The PDK used here is ASAP7 with modified .lib files: the timing, capacitance and power values were changed, while the .lef, .gds and wire RC files are unchanged. All results below are for the modified .lib, and differ from what the original PDK gives.

[config.mk]
export PLATFORM = asap7
export DESIGN_NAME = tx_egress_dispatch
export DESIGN_NICKNAME = d
export VERILOG_FILES = /design/src/rtl/tx_egress_dispatch.sv
export SDC_FILE = /design/constraint.sdc
export NUM_CORES = 1
export LEC_CHECK = 0
export BUFFER_PORTS_ARGS = -buffer_cell BUFx2_ASAP7_75t_R
export CORE_ASPECT_RATIO = 2
export CORE_MARGIN = 0.75
export CORE_UTILIZATION = 41
export CORNER = WC
export DETAILED_ROUTE_END_ITERATION = 8
export PLACE_DENSITY = 0.88
export SYNTH_ARGS = -nofsm -noshare
export SYNTH_HDL_FRONTEND = slang
export SYNTH_SLANG_ARGS = --single-unit
export TNS_END_PERCENT = 10
export WC_NLDM_LIB_FILES = /design/modified/asap7sc7p5t_AO_RVT_SS_nldm_211120.lib /design/modified/asap7sc7p5t_INVBUF_RVT_SS_nldm_220122.lib /design/modified/asap7sc7p5t_OA_RVT_SS_nldm_211120.lib /design/modified/asap7sc7p5t_SIMPLE_RVT_SS_nldm_211120.lib /design/modified/asap7sc7p5t_SEQ_RVT_SS_nldm_220123.lib
[constraint.sdc]
# times in ps, capacitances in fF
create_clock -name i_clk -period 340 [get_ports i_clk]
set_input_delay 17 -clock i_clk [delete_from_list [all_inputs] [get_ports i_clk]]
set_output_delay 17 -clock i_clk [all_outputs]
set_load 1 [all_outputs]
[src/rtl/tx_egress_dispatch.sv]
// -----------------------------------------------------------------------------
// tx_egress_dispatch
//
// Purpose:
//   Takes the switched egress data stream and its per-frame metadata from the
//   switch core. It replicates each frame onto the per-port transmit buses
//   chosen by the destination bitmap, ANDed with port link status. Multicast
//   uses a lossless per-beat fork: each port takes a beat exactly once, and
//   the input beat retires only when every selected port has taken it.
//   A frame is consumed and counted as dropped when it is flagged for discard
//   or when it has no live destination.
//
// Handshake rule (all AXI-stream style interfaces in this block):
//   A transfer happens on a rising clock edge where valid and ready are both 1.
//   A valid, once raised, holds its data stable until that transfer.
//   No valid output depends combinationally on the ready of the same port.
//
// Ports:
//   i_clk, i_rst                 clock, asynchronous active-high reset
//   i_egress_axi_data*           input frame stream; the data MSB is crcerr
//   o_egress_axi_data_ready      backpressure to the core
//   i_egress_metadata*           per-frame metadata: [PORT_NUM-1:0] is the
//                                bitmap and the MSB is the discard flag
//   o_egress_metadata_ready      metadata accept (only in IDLE)
//   i_port_link                  per-port link status, sampled at metadata
//   o_port_axi_data*             per-port tx streams; port p occupies slice p
//   i_port_axi_data_ready        per-port ready
//   o_tx_frame_cnt               forwarded frames, saturating at 0xFFFF
//   o_drop_frame_cnt             dropped frames, saturating at 0xFFFF
//   o_dbg_state                  FSM state (0 IDLE, 1 FWD, 2 DROP)
// -----------------------------------------------------------------------------
module tx_egress_dispatch #(
    parameter int PORT_NUM            = 4,
    parameter int PORT_MNG_DATA_WIDTH = 8,
    parameter int METADATA_WIDTH      = 64,
    parameter int CROSS_DATA_WIDTH    = PORT_MNG_DATA_WIDTH * PORT_NUM
) (
    input  logic                                       i_clk,
    input  logic                                       i_rst,
    input  logic [CROSS_DATA_WIDTH:0]                  i_egress_axi_data,
    input  logic [CROSS_DATA_WIDTH/8-1:0]              i_egress_axi_data_keep,
    input  logic                                       i_egress_axi_data_valid,
    output logic                                       o_egress_axi_data_ready,
    input  logic                                       i_egress_axi_data_last,
    input  logic [METADATA_WIDTH-1:0]                  i_egress_metadata,
    input  logic                                       i_egress_metadata_valid,
    input  logic                                       i_egress_metadata_last,
    output logic                                       o_egress_metadata_ready,
    input  logic [PORT_NUM-1:0]                        i_port_link,
    output logic [PORT_NUM*(CROSS_DATA_WIDTH+1)-1:0]   o_port_axi_data,
    output logic [PORT_NUM*CROSS_DATA_WIDTH/8-1:0]     o_port_axi_data_keep,
    output logic [PORT_NUM-1:0]                        o_port_axi_data_valid,
    input  logic [PORT_NUM-1:0]                        i_port_axi_data_ready,
    output logic [PORT_NUM-1:0]                        o_port_axi_data_last,
    output logic [15:0]                                o_tx_frame_cnt,
    output logic [15:0]                                o_drop_frame_cnt,
    output logic [1:0]                                 o_dbg_state
);

    typedef enum logic [1:0] {
        S_IDLE = 2'd0,
        S_FWD  = 2'd1,
        S_DROP = 2'd2
    } state_t;

    state_t              r_state;
    logic [PORT_NUM-1:0] r_mask;
    logic [PORT_NUM-1:0] r_taken;
    logic [15:0]         r_tx_frame_cnt;
    logic [15:0]         r_drop_frame_cnt;

    logic                w_meta_hs;
    logic                w_in_hs;
    logic [PORT_NUM-1:0] w_port_hs;
    logic [PORT_NUM-1:0] w_new_mask;
    logic                w_discard;
    logic                w_unused;

    // The metadata is single-beat, so its last flag carries no extra
    // information. The bits between the bitmap and the discard flag are not
    // used by this stage.
    assign w_unused = ^{i_egress_metadata[METADATA_WIDTH-2:PORT_NUM], i_egress_metadata_last};

    assign w_discard  = i_egress_metadata[METADATA_WIDTH-1];
    assign w_new_mask = i_egress_metadata[PORT_NUM-1:0] & i_port_link;

    always_comb begin
        o_egress_metadata_ready = (r_state == S_IDLE);
        o_egress_axi_data_ready = 1'b0;
        o_port_axi_data_valid   = '0;
        case (r_state)
            S_FWD: begin
                // A port that has already taken the current beat, or that is
                // not selected, does not block retirement of the input beat.
                o_egress_axi_data_ready = &(~r_mask | r_taken | i_port_axi_data_ready);
                o_port_axi_data_valid   = {PORT_NUM{i_egress_axi_data_valid}} & r_mask & ~r_taken;
            end
            S_DROP: begin
                o_egress_axi_data_ready = 1'b1;
            end
            default: begin
            end
        endcase
    end

    assign w_meta_hs = i_egress_metadata_valid & o_egress_metadata_ready;
    assign w_in_hs   = i_egress_axi_data_valid & o_egress_axi_data_ready;
    assign w_port_hs = o_port_axi_data_valid & i_port_axi_data_ready;

    // The payload fans out unmodified; only the valids are per port.
    assign o_port_axi_data      = {PORT_NUM{i_egress_axi_data}};
    assign o_port_axi_data_keep = {PORT_NUM{i_egress_axi_data_keep}};
    assign o_port_axi_data_last = {PORT_NUM{i_egress_axi_data_last}};

    always_ff @(posedge i_clk or posedge i_rst) begin
        if (i_rst) begin
            r_state          <= S_IDLE;
            r_mask           <= '0;
            r_taken          <= '0;
            r_tx_frame_cnt   <= '0;
            r_drop_frame_cnt <= '0;
        end else begin
            case (r_state)
                S_IDLE: begin
                    r_taken <= '0;
                    if (w_meta_hs) begin
                        // The mask is frozen here for the whole frame.
                        // Later link changes only affect the next frame.
                        r_mask <= w_new_mask;
                        if (w_discard || (w_new_mask == '0)) begin
                            r_state <= S_DROP;
                            if (r_drop_frame_cnt != 16'hFFFF)
                                r_drop_frame_cnt <= r_drop_frame_cnt + 16'd1;
                        end else begin
                            r_state <= S_FWD;
                        end
                    end
                end
                S_FWD: begin
                    if (w_in_hs) begin
                        r_taken <= '0;
                        if (i_egress_axi_data_last) begin
                            r_state <= S_IDLE;
                            if (r_tx_frame_cnt != 16'hFFFF)
                                r_tx_frame_cnt <= r_tx_frame_cnt + 16'd1;
                        end
                    end else begin
                        r_taken <= r_taken | w_port_hs;
                    end
                end
                S_DROP: begin
                    if (w_in_hs && i_egress_axi_data_last)
                        r_state <= S_IDLE;
                end
                default: r_state <= S_IDLE;
            endcase
        end
    end

    assign o_tx_frame_cnt   = r_tx_frame_cnt;
    assign o_drop_frame_cnt = r_drop_frame_cnt;
    assign o_dbg_state      = r_state;

endmodule

[asap7_excerpts/config.mk]
# Some lines of asap7/config.mk
# The design's config.mk overrides what is set with ?=.
export DONT_USE_CELLS          = *x1p*_ASAP7* *xp*_ASAP7*
export DONT_USE_CELLS          += SDF* ICG*
export IO_PLACER_H             ?= M4
export IO_PLACER_V             ?= M5
export MIN_ROUTING_LAYER       ?= M2
export MIN_CLK_ROUTING_LAYER   ?= M4
export MAX_ROUTING_LAYER       ?= M7
[asap7_excerpts/tech.lef]
# Some lines of asap7/lef/asap7_tech_1x_201209.lef
LAYER M1
  TYPE ROUTING ;
  DIRECTION VERTICAL ;
  PITCH 0.036 ;
  WIDTH 0.018 ;
END M1
LAYER M2
  TYPE ROUTING ;
  DIRECTION HORIZONTAL ;
  WIDTH 0.018 ;
  PITCH 0.045 0.036 ;
END M2
LAYER M3
  TYPE ROUTING ;
  DIRECTION VERTICAL ;
  PITCH 0.036 ;
  WIDTH 0.018 ;
END M3
LAYER M4
  TYPE ROUTING ;
  DIRECTION HORIZONTAL ;
  PITCH 0.048 ;
  WIDTH 0.024 ;
END M4
LAYER M5
  TYPE ROUTING ;
  DIRECTION VERTICAL ;
  PITCH 0.048 ;
  WIDTH 0.024 ;
END M5
LAYER M6
  TYPE ROUTING ;
  DIRECTION HORIZONTAL ;
  PITCH 0.064 ;
  WIDTH 0.032 ;
END M6
LAYER M7
  TYPE ROUTING ;
  DIRECTION VERTICAL ;
  PITCH 0.064 ;
  WIDTH 0.032 ;
  TYPE ROUTING ;
  DIRECTION VERTICAL ;
END M7
# Some lines of asap7/lef/asap7sc7p5t_28_R_1x_220121a.lef
SITE asap7sc7p5t
  CLASS CORE ;
  SIZE 0.054 BY 0.270 ;
END asap7sc7p5t
[asap7_excerpts/setRC.tcl]
# Some lines of asap7/setRC.tcl
# kohm/um and fF/um, for estimates until the routed wires are extracted.
set_layer_rc -layer M2 -resistance 4.62311E-02 -capacitance 1.84542E-01
set_layer_rc -layer M3 -resistance 3.63251E-02 -capacitance 1.53955E-01
set_layer_rc -layer M4 -resistance 2.03083E-02 -capacitance 1.89434E-01
set_layer_rc -layer M5 -resistance 1.93005E-02 -capacitance 1.71593E-01
set_layer_rc -layer M6 -resistance 1.18619E-02 -capacitance 1.76146E-01
set_layer_rc -layer M7 -resistance 1.25311E-02 -capacitance 1.47030E-01
set_wire_rc -signal -resistance 3.23151E-02 -capacitance 1.73323E-01
set_wire_rc -clock -resistance 5.13971E-02 -capacitance 1.44549E-01
[asap7_excerpts/modified/cells.lib]
/* modified .lib (not the original values) */
/* Excerpt of the modified library that the flow read. Cells: for some kinds of gate, the type with
   the most instances after synthesis of run 1. It also covers part of the worst setup path after
   layout of run 1. Some of that path's arcs have their delay table, with only the index points near
   the path's slews and loads. Of an arc's conditions, only those that set its delay on the path are
   kept. The other tables are samples, cut to their first index points. Units and nominal
   conditions, the same in each file, are given once. Other cells, attributes and tables are
   omitted. */
/* /design/modified/asap7sc7p5t_AO_RVT_SS_nldm_211120.lib (modified) */
library (asap7sc7p5t_AO_RVT_SS_nldm_211120) {
  delay_model : table_lookup;
  capacitive_load_unit (1,ff);
  leakage_power_unit : "1pW";
  time_unit : "1ps";
  voltage_unit : "1V";
  input_threshold_pct_fall : 50;
  input_threshold_pct_rise : 50;
  nom_voltage : 0.63;
  output_threshold_pct_fall : 50;
  output_threshold_pct_rise : 50;
  slew_lower_threshold_pct_fall : 10;
  slew_lower_threshold_pct_rise : 10;
  slew_upper_threshold_pct_fall : 90;
  slew_upper_threshold_pct_rise : 90;
  lu_table_template (delay_template_7x7_x1) {
    variable_1 : input_net_transition;
    variable_2 : total_output_net_capacitance;
  }
  cell (AOI21x1_ASAP7_75t_R) {
    area : 0.11664;
    leakage_power () {
      value : 2224.79;
    }
    pin (Y) {
      direction : output;
      function : "(!A1 * !B) + (!A2 * !B)";
      timing () {
        related_pin : "A1";
        timing_sense : negative_unate;
        timing_type : combinational;
        cell_rise (delay_template_7x7_x1) {
          index_1 ("5, 10");
          index_2 ("0.36, 0.72");
          values ( \
            "12.4058, 14.9378", \
            "13.6304, 16.1808" \
          );
        }
      }
    }
    pin (A1) {
      direction : input;
      capacitance : 1.01916;
    }
    pin (A2) {
      direction : input;
      capacitance : 0.876498;
    }
    pin (B) {
      direction : input;
      capacitance : 1.05569;
    }
  }
}
/* /design/modified/asap7sc7p5t_INVBUF_RVT_SS_nldm_220122.lib (modified) */
library (asap7sc7p5t_INVBUF_RVT_SS_nldm_211120) {
  lu_table_template (delay_template_7x7_x1) {
    variable_1 : input_net_transition;
    variable_2 : total_output_net_capacitance;
  }
  power_lut_template (power_template_7x7_x1) {
    variable_1 : input_transition_time;
    variable_2 : total_output_net_capacitance;
  }
  cell (BUFx2_ASAP7_75t_R) {
    area : 0.0729;
    leakage_power () {
      value : 1282.41;
    }
    pin (Y) {
      direction : output;
      function : "A";
      timing () {
        related_pin : "A";
        timing_sense : positive_unate;
        timing_type : combinational;
        cell_rise (delay_template_7x7_x1) {
          index_1 ("5, 10, 20");
          index_2 ("1.44, 2.88, 5.76");
          values ( \
            "14.4002, 17.5258, 23.2256", \
            "15.5195, 18.6591, 24.3002", \
            "17.6392, 20.7505, 26.4555" \
          );
        }
      }
      internal_power () {
        related_pin : "A";
        rise_power (power_template_7x7_x1) {
          index_1 ("5, 10");
          index_2 ("1.44, 2.88, 5.76");
          values ( \
            "0.132826, 0.138876, 0.14361", \
            "0.13099, 0.136837, 0.141622" \
          );
        }
      }
    }
    pin (A) {
      direction : input;
      capacitance : 0.471045;
    }
  }
  cell (INVx1_ASAP7_75t_R) {
    area : 0.04374;
    leakage_power () {
      value : 502.082;
    }
    pin (Y) {
      direction : output;
      function : "!A";
      timing () {
        related_pin : "A";
        timing_sense : negative_unate;
        timing_type : combinational;
        cell_rise (delay_template_7x7_x1) {
          index_1 ("20, 40");
          index_2 ("1.44, 2.88");
          values ( \
            "15.2219, 22.2799", \
            "20.3879, 28.0484" \
          );
        }
      }
    }
    pin (A) {
      direction : input;
      capacitance : 0.486163;
    }
  }
}
/* /design/modified/asap7sc7p5t_OA_RVT_SS_nldm_211120.lib (modified) */
library (asap7sc7p5t_OA_RVT_SS_nldm_211120) {
  lu_table_template (delay_template_7x7_x1) {
    variable_1 : input_net_transition;
    variable_2 : total_output_net_capacitance;
  }
  cell (OA33x2_ASAP7_75t_R) {
    area : 0.1458;
    leakage_power () {
      value : 1949.63;
    }
    pin (Y) {
      direction : output;
      function : "(A1 * B1) + (A1 * B2) + (A1 * B3) + (A2 * B1) + (A2 * B2) + (A2 * B3) + (A3 * B1) + (A3 * B2) + (A3 * B3)";
      timing () {
        related_pin : "A1";
        timing_sense : positive_unate;
        timing_type : combinational;
        cell_rise (delay_template_7x7_x1) {
          index_1 ("5, 10");
          index_2 ("1.44, 2.88");
          values ( \
            "23.2445, 27.0486", \
            "24.1899, 27.991" \
          );
        }
      }
    }
    pin (A1) {
      direction : input;
      capacitance : 0.380376;
    }
    pin (A2) {
      direction : input;
      capacitance : 0.357826;
    }
    pin (A3) {
      direction : input;
      capacitance : 0.4072;
    }
    pin (B1) {
      direction : input;
      capacitance : 0.405867;
    }
    pin (B2) {
      direction : input;
      capacitance : 0.390086;
    }
    pin (B3) {
      direction : input;
      capacitance : 0.434623;
    }
  }
}
/* /design/modified/asap7sc7p5t_SIMPLE_RVT_SS_nldm_211120.lib (modified) */
library (asap7sc7p5t_SIMPLE_RVT_SS_nldm_211120) {
  lu_table_template (delay_template_7x7_x1) {
    variable_1 : input_net_transition;
    variable_2 : total_output_net_capacitance;
  }
  power_lut_template (power_template_7x7_x1) {
    variable_1 : input_transition_time;
    variable_2 : total_output_net_capacitance;
  }
  cell (AND3x1_ASAP7_75t_R) {
    area : 0.08748;
    leakage_power () {
      value : 949.914;
    }
    pin (Y) {
      direction : output;
      function : "(A * B * C)";
      timing () {
        related_pin : "B";
        timing_sense : positive_unate;
        timing_type : combinational;
        cell_rise (delay_template_7x7_x1) {
          index_1 ("20, 40, 80");
          index_2 ("1.44, 2.88");
          values ( \
            "24.2122, 29.955", \
            "26.8363, 32.5699", \
            "31.2551, 37.1211" \
          );
        }
      }
    }
    pin (A) {
      direction : input;
      capacitance : 0.411501;
    }
    pin (B) {
      direction : input;
      capacitance : 0.38335;
    }
    pin (C) {
      direction : input;
      capacitance : 0.382757;
    }
  }
  cell (NAND2x1_ASAP7_75t_R) {
    area : 0.08748;
    leakage_power () {
      value : 1060.7;
    }
    pin (Y) {
      direction : output;
      function : "(!A) + (!B)";
      timing () {
        related_pin : "A";
        timing_sense : negative_unate;
        timing_type : combinational;
        cell_rise (delay_template_7x7_x1) {
          index_1 ("5, 10, 20");
          index_2 ("0.72, 1.44");
          values ( \
            "10.5673, 13.9181", \
            "11.7281, 15.1076", \
            "14.2255, 17.5846" \
          );
        }
      }
    }
    pin (A) {
      direction : input;
      capacitance : 0.721421;
    }
    pin (B) {
      direction : input;
      capacitance : 0.721066;
    }
  }
  cell (NOR2x1_ASAP7_75t_R) {
    area : 0.08748;
    leakage_power () {
      value : 1487.78;
    }
    pin (Y) {
      direction : output;
      function : "(!A * !B)";
      timing () {
        related_pin : "A";
        timing_sense : negative_unate;
        timing_type : combinational;
        cell_rise (delay_template_7x7_x1) {
          index_1 ("5, 10, 20");
          index_2 ("0.72, 1.44");
          values ( \
            "7.80903, 10.4131", \
            "8.72301, 11.3464", \
            "10.3052, 12.9482" \
          );
        }
      }
    }
    pin (A) {
      direction : input;
      capacitance : 0.789772;
    }
    pin (B) {
      direction : input;
      capacitance : 0.802749;
    }
  }
  cell (OR3x1_ASAP7_75t_R) {
    area : 0.08748;
    leakage_power () {
      value : 1057.53;
    }
    pin (Y) {
      direction : output;
      function : "(A) + (B) + (C)";
    }
    pin (A) {
      direction : input;
      capacitance : 0.439343;
    }
    pin (B) {
      direction : input;
      capacitance : 0.408722;
    }
    pin (C) {
      direction : input;
      capacitance : 0.409139;
    }
  }
  cell (OR5x1_ASAP7_75t_R) {
    area : 0.11664;
    pin (Y) {
      direction : output;
      function : "(A) + (B) + (C) + (D) + (E)";
      timing () {
        related_pin : "E";
        timing_sense : positive_unate;
        timing_type : combinational;
        cell_fall (delay_template_7x7_x1) {
          index_1 ("10, 20, 40");
          index_2 ("0.72, 1.44, 2.88, 5.76, 11.52");
          values ( \
            "48.1073, 52.8603, 60.3636, 72.4545, 93.1628", \
            "49.388, 54.1324, 61.6205, 73.7281, 94.4439", \
            "51.4538, 56.1958, 63.7037, 75.7964, 96.5236" \
          );
        }
      }
    }
    pin (A) {
      direction : input;
      capacitance : 0.386446;
    }
    pin (B) {
      direction : input;
      capacitance : 0.347791;
    }
    pin (C) {
      direction : input;
      capacitance : 0.346555;
    }
    pin (D) {
      direction : input;
      capacitance : 0.347579;
    }
    pin (E) {
      direction : input;
      capacitance : 0.377336;
    }
  }
  cell (TIEHIx1_ASAP7_75t_R) {
    area : 0.04374;
    leakage_power () {
      value : 0.947957;
    }
    pin (H) {
      direction : output;
      function : "1";
    }
  }
  cell (XNOR2x1_ASAP7_75t_R) {
    area : 0.17496;
    pin (Y) {
      direction : output;
      function : "(A * B) + (!A * !B)";
      timing () {
        related_pin : "B";
        timing_sense : positive_unate;
        timing_type : combinational;
        when : "A";
        cell_rise (delay_template_7x7_x1) {
          index_1 ("20, 40");
          index_2 ("0.72, 1.44");
          values ( \
            "32.9695, 36.3434", \
            "37.9767, 41.314" \
          );
        }
      }
    }
    pin (A) {
      direction : input;
      capacitance : 1.00303;
    }
    pin (B) {
      direction : input;
      capacitance : 1.00938;
    }
  }
  cell (XNOR2x2_ASAP7_75t_R) {
    area : 0.16038;
    leakage_power () {
      value : 2755.17;
    }
    pin (Y) {
      direction : output;
      function : "(A * B) + (!A * !B)";
      internal_power () {
        related_pin : "B";
        when : "!A";
        rise_power (power_template_7x7_x1) {
          index_1 ("5, 10");
          index_2 ("1.44, 2.88");
          values ( \
            "0.379542, 0.384957", \
            "0.376069, 0.38137" \
          );
        }
      }
    }
    pin (A) {
      direction : input;
      capacitance : 0.649578;
    }
    pin (B) {
      direction : input;
      capacitance : 0.61833;
    }
  }
}
/* /design/modified/asap7sc7p5t_SEQ_RVT_SS_nldm_220123.lib (modified) */
library (asap7sc7p5t_SEQ_RVT_SS_nldm_220123) {
  lu_table_template (delay_template_7x7) {
    variable_1 : input_net_transition;
    variable_2 : total_output_net_capacitance;
  }
  power_lut_template (passive_power_template_7x1) {
    variable_1 : input_transition_time;
  }
  cell (DFFASRHQNx1_ASAP7_75t_R) {
    area : 0.37908;
    leakage_power () {
      value : 4324.74;
    }
    pin (QN) {
      direction : output;
      function : "IQN";
      timing () {
        related_pin : "CLK";
        timing_sense : non_unate;
        timing_type : rising_edge;
        cell_fall (delay_template_7x7) {
          index_1 ("10, 20");
          index_2 ("0.72, 1.44, 2.88");
          values ( \
            "45.1976, 50.3534, 58.1625", \
            "47.2335, 52.3763, 60.1882" \
          );
        }
      }
    }
    pin (CLK) {
      direction : input;
      capacitance : 0.316807;
      internal_power () {
        when : "(!D * !RESETN * !SETN * !QN)";
        rise_power (passive_power_template_7x1) {
          index_1 ("5, 10");
          values ( \
            "0.14222, 0.141166" \
          );
        }
      }
    }
    pin (D) {
      direction : input;
      capacitance : 0.385302;
    }
    pin (RESETN) {
      direction : input;
      capacitance : 0.513938;
    }
    pin (SETN) {
      direction : input;
      capacitance : 0.749279;
    }
    ff (IQN,IQNN) {
      clear : "!SETN";
      clocked_on : "CLK";
      next_state : "!D";
      preset : "!RESETN";
    }
  }
}
The following results are with the modified .lib, not the original.
---- Word level (Yosys, flattened, before mapping) ----
Cells that the tools add are included.
word-level totals
  output and inout port bits .............. 192
  flip-flop bits (word level) ............. 42
  logic and storage cells ................. 46
  bits of input ports ..................... 115
operators by class
  bitwise gates (word level) .............. 11
  equal/unequal tests ..................... 8
  add/sub/neg operators ................... 2
  mux-type cells .......................... 10
  reductions and logical operators ........ 10
operators by type and width
  kind                   number
  $add 16x1->16 const B  2
  $ne 16x16->1 const B   2
  $and 4x4->4            4
  $reduce_and 4->1       4
  $or 4x4->4             3
  $mux 2                 5
  $mux 4                 2
  $not 4->4              2
  $pmux 4 s2             1
  $ne 2x2->1 const B     3
  $pmux 2 s3             1
  $logic_not 4->1        1
  $and 1x1->1            2
  $eq 2x1->1 const B     1
  $eq 2x2->1 const B     1
  $logic_not 2->1        1
  $ne 2x1->1 const B     1
  $pmux 1 s2             1
  $reduce_and 2->1       1
  $reduce_bool 2->1      1
  $logic_and 1x1->1      1
  $logic_or 1x1->1       1

---- Longest topological paths before layout ----
Gate-level depths: netlist of run 1.
  depth after elaboration ................. 9
  gate-level depth with buffers ........... 8
  mapped depth without buffers ............ 5

---- Worst setup path after synthesis of run 1 ----
No wires, ideal clock.
  kind .................................... register -> register
  from .................................... register r_drop_frame_cnt[13] (netlist: o_drop_frame_cnt[13])
  to ...................................... register r_drop_frame_cnt[14] (netlist: o_drop_frame_cnt[14])
  stages on the path, launching flop included .. 9
  period minus slack after synthesis ...... 280.1 ps
  arrival ................................. 274.8 ps
  data required time ...................... 334.8 ps
  buffers on the path ..................... 3
  setup time .............................. 5.2 ps
  slack ................................... 59.9 ps
  path through ............................ DFFASRHQNx1 > OR5x1 > OR5x1 > OA211x2 > BUFx6f > BUFx12f > AO21x1 > OA21x2 > BUFx6f
between the ends
  word-level cells in the longest chain between the ends .. 2
  elaborated cells between the ends (all ways) .. 3
  classes of those cells .................. add/sub: 1; eq/ne: 1; reduce/logical: 1
RTL lines
  element                                                                line  text
  start, declared                                                        70    logic [15:0] r_drop_frame_cnt;
  start signal, assigned                                                 133   r_drop_frame_cnt <= r_drop_frame_cnt + 16'd1;
  parallel branches: the longest is 2 deep, another holds $add 16x1->16  --
Several ways; the timed one is not identified.
A chain may end at the register's enable or synchronous reset.

---- Final worst setup path of run 1 ----
  from .................................... register r_drop_frame_cnt[4] (netlist: o_drop_frame_cnt[4])
  to ...................................... register r_drop_frame_cnt[10] (netlist: o_drop_frame_cnt[10])
Same word-level chain as after synthesis.

---- Cells and area after synthesis of run 1, for the excerpt's cell types ----
instances and area
  cell type                      number  area (µm²)
  BUFx2                          161     11.737
  INVx1                          54      2.362
  DFFASRHQNx1                    42      15.921
  AND3x1                         19      1.662
  XNOR2x2                        15      2.406
  NOR2x1                         13      1.137
  AOI21x1                        11      1.283
  OR3x1                          9       0.787
  XNOR2x1                        8       1.400
  OR5x1                          5       0.583
  NAND2x1                        4       0.350
  OA33x2                         2       0.292
  TIEHIx1                        1       0.044
  types not in the excerpt (17)  46      5.045
  total                          390     45.008

---- Cell delays on the worst setup path of the routed design of run 1 ----
Extracted parasitics: loads include the wires, and delays are computed at the effective capacitance, not at the whole load.
launch
  kind .................................... register -> register
  launch clock arrival .................... 44.6 ps
arc by arc
  cell type    arc        transitions   wire delay to the input (ps)  slew at the input (ps)  fanout  load capacitance (fF)  cell delay (ps)
  DFFASRHQNx1  CLK -> QN  rise -> fall  0.0                           19.4                    3       2.25                   56.6
  OR5x1        E -> Y     fall -> fall  0.1                           29.9                    4       3.23                   63.8
  OR5x1        E -> Y     fall -> fall  0.6                           36.1                    3       2.40                   60.6
  INVx1        A -> Y     fall -> rise  0.4                           30.2                    3       2.01                   20.7
  AND3x1       B -> Y     rise -> rise  0.1                           27.7                    2       2.22                   28.2
  XNOR2x1      B -> Y     rise -> rise  0.3                           23.6                    1       0.50                   32.8
at the end point
  arrival ................................. 308.9 ps
  data required time ...................... 366.5 ps
  slack ................................... 57.5 ps

The following results are with the modified .lib, not the original.
==> results.sh, run 1 <==
export IMPL_synthTopCellsByArea="DFFASRHQNx1 35%, BUFx2 26%, XNOR2x2 5.3%"
export IMPL_period_share_pct=83.1
export IMPL_postCtsSetupRepairBufs=0
export IMPL_grt_pass1_vias=2541
export IMPL_post_cts_resized=0
export IMPL_finalWeightedCongestion=0.586
export IMPL_grt_first_pass_wirelength_mm=1.22
export IMPL_fin_setup_tns_ps=0
export IMPL_hold_viol_final=0
export IMPL_rsz0062_at_grt="no"
export IMPL_cp_start_kind="register"
export IMPL_clk_latency_ps=45
export IMPL_ios=307
export IMPL_dp_slack_ps=58.5
export IMPL_die_w_um=8.91
export IMPL_wl_um=768
export IMPL_coreArea_um2=108
export IMPL_syn_avg_cell_area_um2=0.115
export IMPL_path_clk_slew_ps=19
export IMPL_synth_cells=390
export IMPL_chipHeight_um=16.3
export IMPL_arrival_ps=309
export IMPL_htree_levels=2
export IMPL_status="complete, no violations"
export IMPL_drtIter0Drc=47
export IMPL_grt_use_total_pct=6.59
export IMPL_syn_to_final_growth_pct=-4.63
export IMPL_clockRootBuffer="BUFx4"
export IMPL_cp_end_kind="register"
export IMPL_grt_ovfl_total=0
export IMPL_ir_drop_uv=2010
export IMPL_cts_buffer_depth=2
export IMPL_dr_pass1_iters=4
export IMPL_tightestPinTransition_ps=136
export IMPL_synth_most_common_cell="BUFx2"
export IMPL_row_count=54
export IMPL_die_area_um2=145
export IMPL_yosys_warnings=1
export IMPL_yosysTopAreaCellShare_pct=35.4
export IMPL_fmax_ghz=3.54
export IMPL_hp_class="in -> reg"
export IMPL_start_util_pct=41.7
export IMPL_ys_dominant_reg_cell="DFFASRHQNx1"
export IMPL_cts_tree="built"
export IMPL_viasPerCell=5.91
export IMPL_skew_ps=2.49
export IMPL_wl_per_cell_um=1.73
export IMPL_setup_violations=0
export IMPL_cellPowerDensity_nw_per_um2=8560
export IMPL_required_ps=366
export IMPL_cts_hold_buffers_added=0
export IMPL_post_route_min_period_ps=282
export IMPL_crit_type="reg -> reg"
export IMPL_layout_nets=451
export IMPL_dpl_hpwl_um=605
export IMPL_final_antenna_net_count=0
export IMPL_n_antenna_cell=0
export IMPL_ys_async_sr_fraction_pct=100
export IMPL_setup_ws_ps=57.5
export IMPL_ys_types=30
export IMPL_relSlewSlack_pct=57.3
export IMPL_via_count=2629
export IMPL_grt_max_degree=27
export IMPL_cts_inserted_buffers=5
export IMPL_drv_cap=0
export IMPL_drc=0
export IMPL_maxSlewViolCount=0
export IMPL_synth_common_cells="161 x BUFx2, 54 x INVx1, 42 x DFFASRHQNx1"
export IMPL_critPathMaxFanout=4
export IMPL_synth_seq_area_share_pct=35.4
export IMPL_yosysTopAreaCell="DFFASRHQNx1"
export IMPL_leakagePower_nw=329
export IMPL_clkSinkCount=42
export IMPL_drive_gt1_share_pct=28.8
export IMPL_ys_ff_latch=42
export IMPL_synth_area_um2=45.0
export IMPL_portBuffers=61
-- final cells by class --
class	count	area (um^2)
fill	538	64.9
timing repair buffer	62	4.53
multi-input combinational	128	14.3
clock inverter	1	0.0583
tie	42	1.84
sequential	42	15.9
tap	108	3.15
inverter	55	2.42
clock buffer	7	0.671
-- registers in the layout, indices dropped and copies added, names as in the netlist --
| register | cells |
|---|---|
| o_drop_frame_cnt | 16 |
| r_mask | 4 |
| o_dbg_state | 2 |
| r_taken | 4 |
| o_tx_frame_cnt | 16 |
-- path summary, 6_finish.rpt --
| kind | startpoint | to | slack (ps) | cells past startpoint |
|---|---|---|---|---|
| setup reg to reg | o_drop_frame_cnt[4] | o_drop_frame_cnt[10] | 58 | 5 |
| min in group asynchronous | i_rst | o_drop_frame_cnt[10] | 13 | 2 |
| setup / recovery | o_drop_frame_cnt[4] | o_drop_frame_cnt[10] | 58 | 5 |
| max in group asynchronous | i_rst | r_taken[3] | 250 | 3 |
| hold reg to reg | o_drop_frame_cnt[15] | o_drop_frame_cnt[15] | 46 | 1 |
| hold / removal | i_egress_metadata_valid | o_dbg_state[0] | 5 | 3 |
-- layer usage --
metal	wire length, um	track usage, %	vias to the layer above
M1	-	-	921
M2	215	10.7	1331
M3	376	13.9	144
M4	73	1.87	208
M5	100	5.75	25
M6	2	0.185	0
M7	0	0	-
-- logic make-up after synthesis --
kind of cell | after synthesis | share of synthesized area (%)
and+or+nand+nor | 75 | 16.1
AOI/OAI and AO/OA | 30 | 7.32
xor gates and xnor gates | 23 | 8.45
DFF | 42 | 35.4
other | 1 | 0.0972
buffers and inverters | 219 | 32.7
-- critical path: stages (launching register included) --
cell and delay [ps]:
DFFASRHQNx1 57, OR5x1 64, OR5x1 61, INVx1 21, AND3x1 28, XNOR2x1 33
-- stage by stage --
stage | instances | utilization [%] | power [W] | hold WS [ps] | area (um^2)
global placement | 437 | 39.1 | 0.000308 | 34.0 | 42.2
finish | 445 | 39.8 | 0.000368 | 4.72 | 42.9
floorplan | 431 | - | 0.000289 | 30.2 | 46.8
detailed placement | 437 | 39.1 | 0.000313 | 34.0 | 42.2
CTS | 445 | 39.8 | 0.000370 | 4.22 | 42.9
global route | 445 | 39.8 | 0.000388 | 4.31 | 42.9
-- power breakdown --
| group | switching (W) | total [W] | internal, W |
|---|---|---|---|
| Clock | 0.0000300 | 0.0000562 | 0.0000262 |
| Sequential | 0.0000339 | 0.000137 | 0.000103 |
| Combinational | 0.0000846 | 0.000174 | 0.0000891 |
-- cell usage in the layout, fill, tap and decap left out, drive strengths merged --
cell type | Yosys | final
AOI21 | 11 | 11
AO21 | 10 | 10
AOI22 | 2 | 2
OAI21 | 1 | 1
OR3 | 9 | 9
OR2 | 2 | 2
AND3 | 19 | 19
BUF | 164 | 69
AND4 | 8 | 8
TIEHI | 1 | 42
OA211 | 1 | 1
OR5 | 5 | 5
AND5 | 9 | 9
OA33 | 2 | 2
AO32 | 1 | 1
DFFASRHQN | 42 | 42
AND2 | 2 | 2
NOR3 | 1 | 1
INV | 55 | 56
OR4 | 3 | 3
OA21 | 2 | 2
NAND2 | 4 | 4
NOR2 | 13 | 13
XNOR2 | 23 | 23
Power figures use the tool's default switching activity.
==> inputs of run 2 (changes only) <==
- CORE_UTILIZATION: 41 -> 37
- PLACE_DENSITY: 0.88 -> 0.84
- clock period: 340 -> 240 ps (I/O delays scaled with it)
The following results are with the modified .lib, not the original.
==> run 2 against run 1 <==
Compared with the run above: the run now ends with negative setup slack unresolved; die area increased by 9.4%; power increased by 61%; register-to-register slack got worse by 69 ps; setup slack got worse by 69 ps; sequential share of layout area decreased by 3.8 points; global-route usage about the same; critical path depth increased by 1; clock-buffer cell count decreased by 1; final area increased by 12%; non-clock buffer count increased by 48; routed wire length increased by 11%; maximum frequency increased by 12%; critical path type unchanged; critical endpoint is now o_drop_frame_cnt[13]; largest cell class unchanged.
==> results.sh, run 2 (same netlist as run 1, synthesis figures left out) <==
export IMPL_grt_first_pass_wirelength_mm=1.33
export IMPL_drtIter0Drc=37
export IMPL_die_w_um=9.30
export IMPL_cp_start_kind="register"
export IMPL_setup_violations=22
export IMPL_grt_ovfl_total=0
export IMPL_clockRootBuffer="BUFx4"
export IMPL_syn_to_final_growth_pct=6.38
export IMPL_clkSinkCount=42
export IMPL_n_antenna_cell=0
export IMPL_p_comb_share_pct=57.1
export IMPL_skew_ps=2.94
export IMPL_via_count=2845
export IMPL_portBuffers=61
export IMPL_relSlewSlack_pct=70.4
export IMPL_arrival_ps=278
export IMPL_grt_pass1_vias=2886
export IMPL_die_area_um2=159
export IMPL_status="finished, violations left"
export IMPL_tightestPinTransition_ps=94.7
export IMPL_drc=0
export IMPL_fin_hold_ws_ps=3.38
export IMPL_holdCritStartpoint="i_port_axi_data_ready[0]"
export IMPL_p_switching_w=0.000228
export IMPL_crit_type="reg -> reg"
export IMPL_ios=307
export IMPL_cts_inserted_buffers=5
export IMPL_p_clk_share_pct=13.0
export IMPL_ir_drop_uv=2630
export IMPL_wl_m3_um=429
export IMPL_clk_latency_ps=45
export IMPL_post_route_min_period_ps=252
export IMPL_maxSlewViolCount=0
export IMPL_grt_use_total_pct=6.59
export IMPL_dpl_hpwl_um=669
export IMPL_coreArea_um2=120
export IMPL_r2r_start="o_drop_frame_cnt[2]"
export IMPL_period_share_pct=105
export IMPL_htree_levels=2
export IMPL_chipHeight_um=17.1
export IMPL_fin_total_pwr_w=0.000592
export IMPL_crit_start="o_drop_frame_cnt[2]"
export IMPL_path_clk_slew_ps=19
export IMPL_switching_share_pct=38.5
export IMPL_cts_tree="built"
export IMPL_layout_nets=500
export IMPL_final_antenna_net_count=0
export IMPL_grt_max_degree=43
export IMPL_row_count=57
export IMPL_design_area_um2=47.9
export IMPL_fillers=585
export IMPL_seqPwrFrac_pct=29.9
export IMPL_rsz0062_at_grt="yes"
export IMPL_start_util_pct=37.6
export IMPL_drv_cap=0
export IMPL_wl_per_cell_um=1.70
export IMPL_setup_ws_ps=-11.9
export IMPL_placedInstanceArea_um2=46.1
export IMPL_viasPerCell=5.70
export IMPL_fin_setup_tns_ps=-155
export IMPL_dr_pass1_iters=4
export IMPL_leakagePower_nw=412
export IMPL_violations="negative setup slack"
export IMPL_drive_gt1_share_pct=39.2
export IMPL_hp_class="in -> reg"
export IMPL_hold_viol_final=0
export IMPL_intPower_w=0.000363
export IMPL_fmax_ghz=3.97
export IMPL_finalWeightedCongestion=0.557
export IMPL_cellPowerDensity_nw_per_um2=12400
export IMPL_cp_end_kind="register"
export IMPL_layout_common_cells="62 x BUFx2, 53 x INVx1, 46 x BUFx3"
export IMPL_wl_m4_um=78
export IMPL_critPathMaxFanout=4
export IMPL_wl_um=850
export IMPL_final_common_cell="BUFx2"
export IMPL_drt_m2_wl_um=234
export IMPL_cts_buffer_depth=2
export IMPL_required_ps=266
run 2: cell types whose count changed in the layout (fill, tap and decap cells not counted), moves of 3 or more:
cell    delta
BUFx3     +44
AND3x1     -3
AND3x2     +3
BUFx6f     +3
run 2: path summary, 6_finish.rpt:
path | to | cells after the start | slack (ps)
setup / recovery | o_drop_frame_cnt[13] | 6 | -12
hold / removal | r_taken[0] | 4 | 3
setup reg to reg | o_drop_frame_cnt[13] | 6 | -12
hold reg to reg | o_drop_frame_cnt[15] | 1 | 47
max in group asynchronous | r_mask[1] | 3 | 211
min in group asynchronous | o_tx_frame_cnt[6] | 3 | 5
run 2: metrics by stage:
stage / util, % / setup WS [ps] / cells
6_report: 40.0 / -11.9 / 499
5_1_grt: 40.0 / -17.6 / 499
4_1_cts: 39.3 / -18.0 / 494
3_5_place_dp: 38.5 / -18.4 / 485
3_3_place_gp: 38.5 / -14.1 / 485
2_1_floorplan: - / -31.1 / 431
run 2: final cells by class:
type | count | area (um^2) | share of cell area, %
Tap cell | 114 | 3.32 | 6.94
Clock buffer | 6 | 0.598 | 1.25
Tie cell | 42 | 1.84 | 3.84
Inverter | 55 | 2.43 | 5.09
Clock inverter | 1 | 0.0729 | 0.152
Sequential cell | 42 | 15.9 | 33.3
Multi-Input combinational cell | 129 | 14.8 | 30.9
Timing Repair Buffer | 110 | 8.89 | 18.6
run 2: power groups by stage:
stage,combinational [W],clock [W],sequential [W]
floorplan,0.000223,0,0.000187
global placement,0.000321,0,0.000176
detailed placement,0.000326,0,0.000178
CTS,0.000329,0.0000791,0.000176
global route,0.000359,0.0000845,0.000181
finish,0.000338,0.0000768,0.000177
run 2: worst max-delay path, stage by stage, from the launching register on:
cell         delay (ps)
DFFASRHQNx1          49
OR5x1                59
BUFx3                21
NOR3x2               12
AND5x2               34
AND3x1               25
XNOR2x1              32
run 2: routing by layer:
metal  GRT usage, %  part of all wire [%]  vias up
M1                -                     -     1020
M2             10.5                    28     1414
M3             14.6                    50      179
M4             1.61                   9.2      202
M5             5.44                    12       30
M6            0.245                  0.24        0
M7                0                     0        -
run 2: what timing repair did:
action,CTS,global route
endpoints found under the setup margin,28,30
setup buffers,0,5
pin swaps,16,18
hold buffers,1,0
endpoints found under the hold margin,1,0
cloned,1,0
resized for setup,4,4
==> inputs of run 3 (changes only) <==
- ABC_AREA: unset -> 1
- CORE_UTILIZATION: 37 -> 40
- PLACE_DENSITY: 0.84 -> 0.85
The following results are with the modified .lib, not the original.
==> run 3 against run 2 <==
Compared with the run above: sequential power is 11% higher; clock skew fell by 0.38 ps; clock-buffer cell count is the same; routed wire length is 4.8% higher; final cell count increased by 13%; via count rose by 14%; maximum frequency increased by 11%; critical endpoint is now o_drop_frame_cnt[0]; die area up 11%; the run now ends clean; hold slack better by 1.9 ps; critical path type unchanged.
==> results.sh, run 3 <==
export IMPL_rsz0062_at_grt="no"
export IMPL_dr_pass1_iters=4
export IMPL_grt_ovfl_total=0
export IMPL_drive_gt1_share_pct=31.0
export IMPL_post_route_min_period_ps=227
export IMPL_final_antenna_net_count=0
export IMPL_clockRootBuffer="BUFx4"
export IMPL_row_count=61
export IMPL_syn_to_final_growth_pct=-1.17
export IMPL_ys_async_sr_fraction_pct=100
export IMPL_coreArea_um2=136
export IMPL_crit_type="reg -> reg"
export IMPL_ir_drop_uv=2400
export IMPL_synth_area_um2=54.7
export IMPL_hp_class="in -> async"
export IMPL_skew_ps=2.56
export IMPL_cp_end_kind="register"
export IMPL_yosysTopAreaCellShare_pct=29.1
export IMPL_synth_xor_area_share_pct=2.64
export IMPL_viasPerCell=5.76
export IMPL_wl_um=891
export IMPL_layout_nets=556
export IMPL_synth_compound_area_share_pct=13.9
export IMPL_fillers=659
export IMPL_ys_ff_latch=42
export IMPL_synthTopCellsByArea="DFFASRHQNx1 29%, BUFx2 22%, NOR2x1 8.8%"
export IMPL_cts_buffer_depth=2
export IMPL_setup_ws_ps=12.6
export IMPL_clk_latency_ps=45
export IMPL_ys_types=32
export IMPL_period_share_pct=94.7
export IMPL_post_cts_resized=0
export IMPL_arrival_ps=255
export IMPL_maxSlewViolCount=0
export IMPL_status="complete, no violations"
export IMPL_final_common_cell="BUFx2"
export IMPL_yosys_warnings=1
export IMPL_grt_first_pass_wirelength_mm=1.46
export IMPL_cp_start_kind="register"
export IMPL_grt_use_total_pct=6.27
export IMPL_htree_levels=2
export IMPL_cts_inserted_buffers=5
export IMPL_drv_cap=0
export IMPL_leakagePower_nw=461
export IMPL_fin_hold_ws_ps=5.32
export IMPL_finalWeightedCongestion=0.543
export IMPL_drtIter0Drc=48
export IMPL_grt_pass1_vias=3255
export IMPL_fmax_ghz=4.40
export IMPL_synth_cells=487
export IMPL_start_util_pct=40.2
export IMPL_yosysTopAreaCell="DFFASRHQNx1"
export IMPL_synth_most_common_cell="BUFx2"
export IMPL_die_w_um=9.77
export IMPL_dp_slack_ps=10.1
export IMPL_ys_dominant_reg_cell="DFFASRHQNx1"
export IMPL_clkSinkCount=42
export IMPL_tightestPinTransition_ps=97.9
export IMPL_critPathMaxFanout=13
export IMPL_relSlewSlack_pct=69.4
export IMPL_cts_tree="built"
export IMPL_die_area_um2=176
export IMPL_path_clk_slew_ps=19
export IMPL_drc=0
export IMPL_grt_max_degree=43
export IMPL_cellPowerDensity_nw_per_um2=12400
export IMPL_portBuffers=61
export IMPL_setup_violations=0
export IMPL_hold_viol_final=0
export IMPL_synthAdderAreaFrac_pct=0
export IMPL_syn_avg_cell_area_um2=0.112
export IMPL_layout_common_cells="65 x BUFx2, 57 x INVx1, 55 x NOR2x1"
export IMPL_synth_common_cells="164 x BUFx2, 57 x INVx1, 55 x NOR2x1"
export IMPL_required_ps=267
export IMPL_synth_seq_area_share_pct=29.1
export IMPL_fin_setup_tns_ps=0
export IMPL_via_count=3246
export IMPL_wl_per_cell_um=1.58
export IMPL_chipHeight_um=18.0
export IMPL_synth_comb_area_leader="buffers and inverters"
export IMPL_synth_simple_area_share_pct=25.1
export IMPL_dpl_hpwl_um=722
export IMPL_ios=307
export IMPL_n_antenna_cell=0
## run 3: worst paths after layout
check / start / end / slack [ps] / cells past startpoint
worst max-delay path: o_drop_frame_cnt[2] / o_drop_frame_cnt[0] / 13 / 7
worst min register to register: o_tx_frame_cnt[15] / o_tx_frame_cnt[15] / 41 / 1
worst max register to register: o_drop_frame_cnt[2] / o_drop_frame_cnt[0] / 13 / 7
max in group asynchronous: i_rst / r_taken[3] / 210 / 3
worst min-delay path: i_rst / o_drop_frame_cnt[2] / 5 / 3
min in group i_clk: i_egress_metadata_valid / o_dbg_state[0] / 6 / 5
## run 3: timing repair
item	4_1_cts	5_1_grt
setup buffers	0	4
hold buffers	4	0
hold endpoints to repair	4	0
setup endpoints to repair	0	6
## run 3: critical path, stage by stage (launching register included)
cell         delay (ps)
DFFASRHQNx1          62
NOR2x1               11
AND2x2               21
NAND2x1              13
NOR2x1               14
AND4x1               36
BUFx3                28
OA21x2               22
## run 3: per-layer routing
metal	global-route usage [%]	wire [um]	up-vias	share of wire (%)
M7	0	0	-	0
M6	0.287	3	0	0.34
M5	2.37	46	27	5.2
M4	1.86	70	189	7.9
M3	15.6	522	141	59
M2	10.1	248	1691	28
M1	-	-	1198	-
## run 3: stage by stage
step | power (W) | util (%) | instances | instance area (um^2)
global placement | 0.000577 | 38.7 | 548 | 52.7
CTS | 0.000671 | 39.5 | 560 | 53.7
global route | 0.000705 | 39.8 | 564 | 54.1
floorplan | 0.000535 | - | 528 | 56.5
detailed placement | 0.000589 | 38.7 | 548 | 52.7
finish | 0.000669 | 39.8 | 564 | 54.1
## run 3: kinds of logic (layout without fill, tap and decap cells)
family	Yosys count	after routing
AND/OR/NAND/NOR	129	129
AO/OA/AOI/OAI	67	67
flip-flops	42	42
XOR/XNOR	9	9
buffers and inverters	239	153
other	1	42
## run 3: layout make-up
class | count | area (um^2) | share of cell area (%)
Multi-Input combinational cell | 205 | 22.8 | 42.1
Sequential cell | 42 | 15.9 | 29.4
Tie cell | 42 | 1.84 | 3.40
Clock buffer | 6 | 0.598 | 1.11
Timing Repair Buffer | 77 | 5.96 | 11.0
Tap cell | 122 | 3.56 | 6.58
Clock inverter | 2 | 0.131 | 0.243
Inverter | 68 | 3.30 | 6.09
## run 3: power breakdown
group	internal (W)	switching, W	total, W
clock network	0.0000354	0.0000437	0.0000792
registers	0.000148	0.0000484	0.000197
logic	0.000173	0.000220	0.000393
